--- src/rtl/game_pkg.sv ---
// Shared definitions for the board-game datapath: cell encoding, move-capture
// state enum and a saturating counter helper.
package game_pkg;

    typedef logic [1:0] cell_t;

    localparam cell_t CELL_EMPTY = 2'b00;
    localparam cell_t CELL_X     = 2'b01;
    localparam cell_t CELL_O     = 2'b10;

    localparam int CNT_W = 8;

    typedef enum logic [1:0] {
        IDLE         = 2'd0,
        WAIT_RELEASE = 2'd1,
        WAIT_PRESS   = 2'd2,
        DEBOUNCE     = 2'd3
    } move_state_t;

    function automatic logic [CNT_W-1:0] sat_inc(input logic [CNT_W-1:0] c);
        return (c == 8'hFF) ? c : c + 8'd1;
    endfunction

endpackage

--- src/rtl/onehot_to_index.sv ---
// Classifies a bit vector as zero / one-hot / multi-hot and encodes the index
// of the set bit (index is only meaningful when is_onehot is high).
module onehot_to_index #(
    parameter  int WIDTH = 9,
    localparam int IDX_W = (WIDTH > 1) ? $clog2(WIDTH) : 1
) (
    input  logic [WIDTH-1:0] vec,
    output logic             is_zero,
    output logic             is_onehot,
    output logic [IDX_W-1:0] index
);

    // Power-of-two test plus OR-reduction of the set bit positions.
    always_comb begin
        is_zero   = (vec == '0);
        is_onehot = !is_zero && ((vec & (vec - WIDTH'(1))) == '0);
        index     = '0;
        for (int i = 0; i < WIDTH; i++) begin
            index = index | (vec[i] ? IDX_W'(i) : '0);
        end
    end

endmodule

--- src/rtl/move_capture.sv ---
// Human-move capture: snapshots the board when armed, waits for released
// buttons, debounces one cell press and commits it if the cell is empty.
module move_capture
    import game_pkg::*;
#(
    parameter  int BOARD_N         = 3,
    parameter  int DEBOUNCE_CYCLES = 4,
    localparam int CELLS           = BOARD_N * BOARD_N,
    localparam int IDX_W           = $clog2(CELLS)
) (
    input  logic               clk,
    input  logic               rst_n,
    input  logic               start,
    input  logic               cancel,
    input  logic               player_is_x,
    input  logic [2*CELLS-1:0] board_in,
    input  logic [CELLS-1:0]   buttons,
    output logic               busy,
    output logic               done,
    output logic               reject,
    output logic [IDX_W-1:0]   move_idx,
    output logic [2*CELLS-1:0] board_out
);

    localparam logic [CNT_W-1:0] DB = CNT_W'(DEBOUNCE_CYCLES);

    function automatic cell_t cell_at(input logic [2*CELLS-1:0] b, input logic [IDX_W-1:0] idx);
        cell_t c;
        c = CELL_EMPTY;
        for (int i = 0; i < CELLS; i++) begin
            c = (idx == IDX_W'(i)) ? b[2*i +: 2] : c;
        end
        return c;
    endfunction

    function automatic logic [2*CELLS-1:0] set_cell(input logic [2*CELLS-1:0] b,
                                                    input logic [IDX_W-1:0] idx,
                                                    input cell_t mark);
        logic [2*CELLS-1:0] r;
        r = b;
        for (int i = 0; i < CELLS; i++) begin
            r[2*i +: 2] = (idx == IDX_W'(i)) ? mark : b[2*i +: 2];
        end
        return r;
    endfunction

    move_state_t         state_r, state_n;
    logic [CNT_W-1:0]    cnt_r, cnt_n, cnt_inc_s;
    logic                busy_r, done_r, reject_r;
    logic                done_n, reject_n;
    logic [2*CELLS-1:0]  snap_r, board_out_r;
    cell_t               mark_r;
    logic [CELLS-1:0]    press_vec_r;
    logic [IDX_W-1:0]    press_idx_r, move_idx_r, commit_idx_s;
    logic                dec_zero_s, dec_onehot_s;
    logic [IDX_W-1:0]    dec_idx_s;
    logic                reached_s, target_free_s;
    logic                arm_s, latch_press_s, commit_s;

    onehot_to_index #(.WIDTH(CELLS)) u_dec (
        .vec       (buttons),
        .is_zero   (dec_zero_s),
        .is_onehot (dec_onehot_s),
        .index     (dec_idx_s)
    );

    assign cnt_inc_s     = sat_inc(cnt_r);
    assign reached_s     = (cnt_inc_s >= DB);
    // In DEBOUNCE the sample equals the latched vector, so the latched index is used.
    assign commit_idx_s  = (state_r == DEBOUNCE) ? press_idx_r : dec_idx_s;
    assign target_free_s = (cell_at(snap_r, commit_idx_s) == CELL_EMPTY);

    // Next-state, counter and pulse decode; cancel overrides everything.
    always_comb begin
        state_n       = state_r;
        cnt_n         = cnt_r;
        done_n        = 1'b0;
        reject_n      = 1'b0;
        arm_s         = 1'b0;
        latch_press_s = 1'b0;
        commit_s      = 1'b0;
        if (cancel) begin
            state_n = IDLE;
            cnt_n   = '0;
        end else begin
            case (state_r)
                IDLE: begin
                    if (start) begin
                        arm_s   = 1'b1;
                        state_n = WAIT_RELEASE;
                        cnt_n   = '0;
                    end else begin
                        state_n = IDLE;
                    end
                end
                WAIT_RELEASE: begin
                    if (!dec_zero_s) begin
                        cnt_n = '0;
                    end else if (reached_s) begin
                        state_n = WAIT_PRESS;
                        cnt_n   = '0;
                    end else begin
                        cnt_n = cnt_inc_s;
                    end
                end
                WAIT_PRESS: begin
                    if (dec_onehot_s && reached_s && target_free_s) begin
                        commit_s = 1'b1;
                        done_n   = 1'b1;
                        state_n  = IDLE;
                        cnt_n    = '0;
                    end else if (dec_onehot_s && reached_s) begin
                        reject_n = 1'b1;
                        state_n  = WAIT_RELEASE;
                        cnt_n    = '0;
                    end else if (dec_onehot_s) begin
                        latch_press_s = 1'b1;
                        state_n       = DEBOUNCE;
                        cnt_n         = cnt_inc_s;
                    end else if (!dec_zero_s) begin
                        reject_n = 1'b1;
                        state_n  = WAIT_RELEASE;
                        cnt_n    = '0;
                    end else begin
                        state_n = WAIT_PRESS;
                    end
                end
                DEBOUNCE: begin
                    if (buttons != press_vec_r) begin
                        state_n = WAIT_PRESS;
                        cnt_n   = '0;
                    end else if (reached_s && target_free_s) begin
                        commit_s = 1'b1;
                        done_n   = 1'b1;
                        state_n  = IDLE;
                        cnt_n    = '0;
                    end else if (reached_s) begin
                        reject_n = 1'b1;
                        state_n  = WAIT_RELEASE;
                        cnt_n    = '0;
                    end else begin
                        cnt_n = cnt_inc_s;
                    end
                end
                default: begin
                    state_n = IDLE;
                    cnt_n   = '0;
                end
            endcase
        end
    end

    // Control state and registered status pulses.
    always_ff @(posedge clk or negedge rst_n) begin
        if (!rst_n) begin
            state_r  <= IDLE;
            cnt_r    <= '0;
            busy_r   <= 1'b0;
            done_r   <= 1'b0;
            reject_r <= 1'b0;
        end else begin
            state_r  <= state_n;
            cnt_r    <= cnt_n;
            busy_r   <= (state_n != IDLE);
            done_r   <= done_n;
            reject_r <= reject_n;
        end
    end

    // Snapshot, press latch and committed result registers.
    always_ff @(posedge clk or negedge rst_n) begin
        if (!rst_n) begin
            snap_r      <= '0;
            mark_r      <= CELL_EMPTY;
            press_vec_r <= '0;
            press_idx_r <= '0;
            move_idx_r  <= '0;
            board_out_r <= '0;
        end else begin
            if (arm_s) begin
                snap_r <= board_in;
                mark_r <= player_is_x ? CELL_X : CELL_O;
            end
            if (latch_press_s) begin
                press_vec_r <= buttons;
                press_idx_r <= dec_idx_s;
            end
            if (commit_s) begin
                move_idx_r  <= commit_idx_s;
                board_out_r <= set_cell(snap_r, commit_idx_s, mark_r);
            end
        end
    end

    assign busy      = busy_r;
    assign done      = done_r;
    assign reject    = reject_r;
    assign move_idx  = move_idx_r;
    assign board_out = board_out_r;

endmodule

--- config.mk ---
export PLATFORM = asap7
export DESIGN_NAME = move_capture
export DESIGN_NICKNAME = d
export VERILOG_FILES = /design/src/rtl/game_pkg.sv /design/src/rtl/onehot_to_index.sv /design/src/rtl/move_capture.sv
export SDC_FILE = /design/constraint.sdc
export NUM_CORES = 1
export LEC_CHECK = 0
export ABC_CLOCK_PERIOD_IN_PS = 540
export BUFFER_PORTS_ARGS = -buffer_cell BUFx2_ASAP7_75t_R
export CAP_MARGIN = 0
export CORE_ASPECT_RATIO = 1.5
export CORE_MARGIN = 1.5
export CORE_UTILIZATION = 43
export CORNER = TC
export DETAILED_ROUTE_END_ITERATION = 12
export PLACE_DENSITY_LB_ADDON = 0.12
export RECOVER_POWER = 50
export SETUP_SLACK_MARGIN = 10.0
export SLEW_MARGIN = 20
export SYNTH_ARGS = -nofsm -noshare
export SYNTH_HDL_FRONTEND = slang
export SYNTH_SLANG_ARGS = --single-unit
--- constraint.sdc ---
# times in ps, capacitances in fF
create_clock -name clk -period 540 [get_ports clk]
set_input_delay 108 -clock clk [delete_from_list [all_inputs] [get_ports clk]]
set_output_delay 108 -clock clk [all_outputs]
set_load 5 [all_outputs]
==> impl_results.md, run 1 <==
* Ports at 57
* DR vias at 3,853
* Clk sinks at 61
* R2R Path End: move_idx[1]$_DFFE_PN0P_
* Ys flop type: DFFASRHQNx1
* CP max-delay cell: DFFASRHQNx1
* Most Used Layer, Global Route: M3
* Largest net degree at the start of global routing at 35
* Final Hold Fails at 0
* Slew HR at between 40% and 50%
* Synth warn at 1
* R2R setup slack at approximately 87 ps
* CP cell instances: BUFx2, OR2x2, AND5x1, OA21x2, OA21x2, OR4x1, AO21x1, OR4x2, OA21x2
* M4 GRT Util at 1.56%
* Area grow syn2layout at 18.2%
* Most frequent CP cell: OA21x2
* Crit path kind: reg2reg
* Count leader, synth: OA21x2
* Most frequent cells after synthesis: OA21x2, DFFASRHQNx1, NAND2x1
* CTS tree: done
* Worst Reg2Reg Path Length in Cells at 9
* Setup violators final at 0
* Crit path time final at between 400 and 500 ps
* Via-to-Cell Ratio at 6.11
* Critical Path Fanout Max at 23
* Rows at between 50 and 60
* Clk slew on worst S/H paths at slightly above 20 ps
* Worst-case vdd ir drop at 1.04 mV
* Synth Instances at about 410
* Post-CTS setup buffer count at 0
* Core Box Area at ~130 µm²
* Root buffer cell: BUFx4
* HP Class: in2reg
* M2 usage at 13.3%
* Period utilization at ~84%
* Number of CTS-inserted buffers at 9
* Routed len/inst at around 1.8 µm
* Detailed Routing Iterations Pass 1 at 4
* CP max stage delay at 77 ps
* Critical Path End Type: flip-flop
* Filler instances at 764
* Max Clock Freq at 2210 MHz
* Share of layout cells above drive strength 1 at 35.0%
* Skew-Pair Late Insertion Delay at 62 ps
* Total die area at 208 µm²
* Slew Limit Fails at 0
* Hold Buf Count CTS at 0
* H-Tree Level Count at 3
* Pleak at 0.0512 µW
* Crit-path leading delay family: simple AND/OR/NAND/NOR gates
* Die W at 12.3 µm
* Least-Margin Pin Slew at 164 ps
* DR iter-0 viols at 90
* Final Power at 291 µW
* Setup TNS at 0 ps
* PwrDens at 4430 nW/µm²
* Worst setup path startpoint: state_r[0]$_DFF_PN0_
* Synth async-reset ratio at 100%
* Nets at 556
* Post-Syn Area at 55.5 µm²
* Global Route Usage Sum at under 10%
* Syn avg cell area at roughly 0.13 µm²
* Initial core utilization at 43.7%
* Crit path to: move_idx[1]$_DFFE_PN0P_
* GPL Wtd Cong at 0.554
* Diode count at 0
* DRC at 0
* First-pass GRT wire length at 1780 µm
* Synth unique cells at 32
* Final core utilization at 51.6%
* DRT antenna net count at 0
* Reg2reg start: state_r[0]$_DFF_PN0_
* Share of the synthesized area in the top cell type at 41.6%
* Grt ovf at 0
* Largest cells by area after synthesis: DFFASRHQNx1, OA21x2, NAND2x1, NOR2x1, AO21x1
* Post-synth top area cell: DFFASRHQNx1
* Setup repair after global routing missed its margin: no
* Detailed Route WL at 1120 µm
* Max-cap viol count at 0
* Status: finished, final reports clean
* Clk buf depth at 2
* Arrival time worst endpoint at 509 ps
* Worst setup SP type: flip-flop
* I/O Buffers at 56
* Sum of buffers and inverters on the critical path at 1
* Worst EP required at roughly 600 ps
* Vias in the first global route at 3,656
* Post-DP HPWL at 875 µm
* Flops & latches, synth at 61
* # resized after CTS at 0
* Sequential element share of the synthesized area at 41.6%
* Die height at 16.9 µm
* Clk_skew at 3.89 ps
* M3 Use GR at 14.8%
* CP Depth at 9
[kinds of logic (layout without fill, tap and decap cells)]
family,after synthesis,in the layout,synth area share (%)
xor gates and xnor gates,10,10,2.89
DFF,61,61,41.6
AOI/OAI and AO/OA,122,122,23.3
and+or+nand+nor,153,153,25.2
buffers and inverters,66,122,6.88
other,1,61,0.0788
[per-stage QoR]
stage | setup WS, ps | area [µm²] | instances | hold WS, ps
2_1_floorplan | 88.6 | 58.1 | 473 | 68.8
3_3_place_gp | 48.6 | 63.8 | 615 | 70.7
4_1_cts | 95.9 | 65.7 | 631 | 63.3
6_report | 87.3 | 65.6 | 631 | 64.6
3_5_place_dp | 46.0 | 63.8 | 615 | 70.6
5_1_grt | 71.4 | 65.6 | 631 | 60.5
[worst min path at each step]
| stage | from | to | slack (ps) | cells after the start |
|---|---|---|---|---|
| after global routing | board_in[3] | snap_r[3]$_DFFE_PN0P_ | 60 | 2 |
| final | board_in[3] | snap_r[3]$_DFFE_PN0P_ | 65 | 2 |
| after CTS | board_in[3] | snap_r[3]$_DFFE_PN0P_ | 63 | 2 |
| after global placement | board_out[10]$_DFFE_PN0P_ | board_out[10]$_DFFE_PN0P_ | 71 | 2 |
| after detailed placement | board_out[8]$_DFFE_PN0P_ | board_out[8]$_DFFE_PN0P_ | 71 | 2 |
| after floorplan | board_out[17]$_DFFE_PN0P_ | board_out[17]$_DFFE_PN0P_ | 69 | 2 |
[cell usage in the layout, fill, tap and decap left out, drive strengths merged, types with 2 or more instances in the layout]
cell / n
OR4: 12
OA211: 2
NAND3: 3
AOI21: 9
AND2: 7
OA22: 2
NOR2: 33
OR2: 12
BUF: 75
NAND2: 58
OAI21: 2
AND5: 2
XOR2: 10
DFFASRHQN: 61
AND3: 5
AO21: 28
INV: 47
TIEHI: 61
AND4: 6
AO22: 2
AO221: 4
OA21: 69
OR3: 15
[where the power goes]
part | total (µW) | internal (µW) | switching, µW
logic | 56.7 | 28.0 | 28.7
clock network | 105 | 56.6 | 48.0
registers | 130 | 119 | 10.0
total | 291 | 204 | 86.7
[metal layers]
| metal | routed length (µm) | up-vias |
|---|---|---|
| M1 | - | 1543 |
| M2 | 398 | 2099 |
| M3 | 598 | 161 |
| M4 | 66 | 50 |
| M5 | 55 | 0 |
| M6 | 0 | 0 |
| M7 | 0 | - |
[flip-flops by register name (all words and copies together), names as in the netlist]
| register | flops |
|---|---|
| board_out | 18 |
| busy | 1 |
| cnt_r | 2 |
| done | 1 |
| mark_r | 2 |
| move_idx | 4 |
| press_idx_r | 3 |
| press_vec_r | 9 |
| reject | 1 |
| snap_r | 18 |
| state_r | 2 |
[layout make-up]
cell class	count	area, µm²	area share (%)
Clock buffer	14	1.65	2.51
Clock inverter	2	0.160	0.244
Tap cell	102	2.97	4.53
Multi-Input combinational cell	285	28.5	43.5
Timing Repair Buffer	61	4.55	6.93
Inverter	45	1.97	3.00
Tie cell	61	2.67	4.07
Sequential cell	61	23.1	35.2
No activity file was read; power rests on OpenSTA's default activity.
==> run 2, diff against run 1 <==
--- a/config.mk
+++ b/config.mk
@@ -5,7 +5,7 @@
 export SDC_FILE = /design/constraint.sdc
 export NUM_CORES = 1
 export LEC_CHECK = 0
-export ABC_CLOCK_PERIOD_IN_PS = 540
+export ABC_CLOCK_PERIOD_IN_PS = 450
 export BUFFER_PORTS_ARGS = -buffer_cell BUFx2_ASAP7_75t_R
 export CAP_MARGIN = 0
 export CORE_ASPECT_RATIO = 1.5
==> constraint.sdc (replaced) <==
# times in ps, capacitances in fF
create_clock -name clk -period 450 [get_ports clk]
set_input_delay 90 -clock clk [delete_from_list [all_inputs] [get_ports clk]]
set_output_delay 90 -clock clk [all_outputs]
set_load 5 [all_outputs]
==> impl_results.md, run 2 (synthesized netlist as in run 1, its figures left out) <==
* Worst Reg2Reg Path Length in Cells at 9 (unchanged)
* Setup violators final at 0 (unchanged)
* Grt ovf at 0 (unchanged)
* Initial core utilization at 43.7% (unchanged)
* HP Class: in2async
* Clk sinks at 61 (unchanged)
* Die W at 12.3 µm (unchanged)
* Via-to-Cell Ratio at 6.24 (+2.2%)
* Post-DP HPWL at 871 µm (-0.41%)
* Worst-case vdd ir drop at 1.60 mV (+55%)
* Clk_skew at 4.46 ps (+0.571 ps)
* Detailed Route WL at 1150 µm (+2.6%)
* Total die area at 208 µm² (unchanged)
* R2R setup slack at 29 ps (-59 ps)
* I/O Buffers at 56 (unchanged)
* Final core utilization at 52.6% (+0.97 points)
* Detailed Routing Iterations Pass 1 at 3 (-1)
* Least-Margin Pin Slew at 125 ps (-39.4 ps)
* Final Power at 356 µW (+22%)
* DRT antenna net count at 0 (unchanged)
* PwrDens at 5330 nW/µm² (+20%)
* Final Instance Count excl. Fillers at 643 (+1.9%)
* Critical Path End Type: flip-flop
* Arrival time worst endpoint at 478 ps (-31 ps)
* Nets at 569 (+2.3%)
* Setup TNS at 0 ps (unchanged)
* R2R Path End: board_out[13]$_DFFE_PN0P_
* Final Hold Fails at 0 (unchanged)
* Vias in the first global route at 3,758 (+2.8%)
* Wire length on M3 at 619 µm (+3.5%)
* Reg2reg start: state_r[1]$_DFF_PN0_
* Rows at 51 (unchanged)
* M2 WL at 413 µm (+3.8%)
* Area grow syn2layout at 20.4%
* Share of layout cells above drive strength 1 at 36.2% (+1.3 points)
* Slew HR at 61.0% (+12 points)
* Root buffer cell: BUFx4
* Max Clock Freq at 2370 MHz (+7.4%)
* Ports at 57 (unchanged)
* First-pass GRT wire length at 1850 µm (+3.7%)
* Core Box Area at 127 µm² (unchanged)
* DR vias at 4,012 (+4.1%)
* Post-CTS setup buffer count at 0 (unchanged)
* DRC at 0 (unchanged)
* Skew-Pair Late Insertion Delay at 62 ps (about the same)
* Crit path kind: reg2reg
* GPL Wtd Cong at 0.550 (-0.61%)
* Most frequent cells in the layout: OA21x2, DFFASRHQNx1, TIEHIx1
* # resized after CTS at 0 (unchanged)
* Diode count at 0 (unchanged)
* Commonest non-fill, non-tap cell in the layout: OA21x2
* Crit path time final at 421 ps (-31.3 ps)
* Setup repair after global routing missed its margin: no
* Worst setup SP type: flip-flop
* Global Route Usage Sum at 6.90% (+0.25 points)
* Critical Path Fanout Max at 11 (-52%)
* Placed Cells incl. Taps at 625 (+1.6%)
* DR iter-0 viols at 132 (+47%)
* Clk slew on worst S/H paths at 22 ps (+2 ps)
* Period utilization at 93.6% (+9.8 points)
* Max-cap viol count at 0 (unchanged)
* Filler instances at 743 (-2.7%)
* Clk buf depth at 2 (unchanged)
* Worst EP required at 506 ps (-89 ps)
* Slew Limit Fails at 0 (unchanged)
* Largest net degree at the start of global routing at 57 (+63%)
* Status: finished, final reports clean
* Die height at 16.9 µm (unchanged)
* CTS tree: done
* Pleak at 0.0534 µW (+4.3%)
* Hold Buf Count CTS at 0 (unchanged)
* Routed len/inst at 1.79 µm (+0.68%)
* M4 WL at 69 µm (+4.5%)
* H-Tree Level Count at 3 (unchanged)
* Number of CTS-inserted buffers at 9 (unchanged)
-- run 2: cell count changes in the layout (fill, tap and decap cells not counted), sizes merged --
| cell | change |
|---|---|
| BUF | +11 |
| OR4 | +1 |
-- run 2: final cells by class --
cell class                 count  area, µm²  area share, %
sequential                    61       23.1           34.6
tap                          102       2.97           4.45
inverter                      45       1.97           2.94
multi-input combinational    286       28.6           42.8
clock inverter                 2      0.146          0.218
timing repair buffer          73       5.64           8.44
tie                           61       2.67           3.99
clock buffer                  13       1.71           2.55
-- run 2: stage by stage --
step                      instance area [µm²]  setup slack [ps]  hold WS (ps)
after detailed placement                 64.8             -10.4          70.7
after global placement                   64.8             -4.43          70.7
after global routing                     66.9              14.7          31.0
after floorplan                          58.1              16.6          68.8
final                                    66.9              28.6          32.3
after CTS                                66.6              19.4          44.0
-- run 2: metal layers --
metal  vias to the layer above  GRT usage, %  part of all wire (%)
M1                        1571             -                     -
M3                         186          15.2                    54
M4                          43          1.94                   6.0
M5                           0          2.42                   3.8
M7                           -             0                     0
M2                        2212          13.8                    36
M6                           0             0                     0
-- run 2: worst max path at each step --
stage	from	end	slack, ps	cells past startpoint
3_3_place_gp	buttons[7]	move_idx[1]$_DFFE_PN0P_	-4	9
3_5_place_dp	buttons[7]	move_idx[1]$_DFFE_PN0P_	-10	9
5_1_grt	state_r[1]$_DFF_PN0_	board_out[13]$_DFFE_PN0P_	15	9
6_report	state_r[1]$_DFF_PN0_	board_out[13]$_DFFE_PN0P_	29	9
4_1_cts	state_r[0]$_DFF_PN0_	move_idx[2]$_DFFE_PN0P_	19	9
2_1_floorplan	buttons[6]	move_idx[1]$_DFFE_PN0P_	17	10
-- run 2: power breakdown --
part	internal [µW]	leakage, µW	switching [µW]
clock network	72.7	0.00239	58.3
logic	34.8	0.0395	34.9
registers	143	0.0116	12.2
-- run 2: critical path, stage by stage, from the launching register on --
cell,delay (ps)
DFFASRHQNx1,84
BUFx3,37
OA21x2,29
AOI21x1,20
NAND3x1,25
BUFx3,30
OR4x1,50
AO21x1,33
OR4x1,70
OA21x2,35
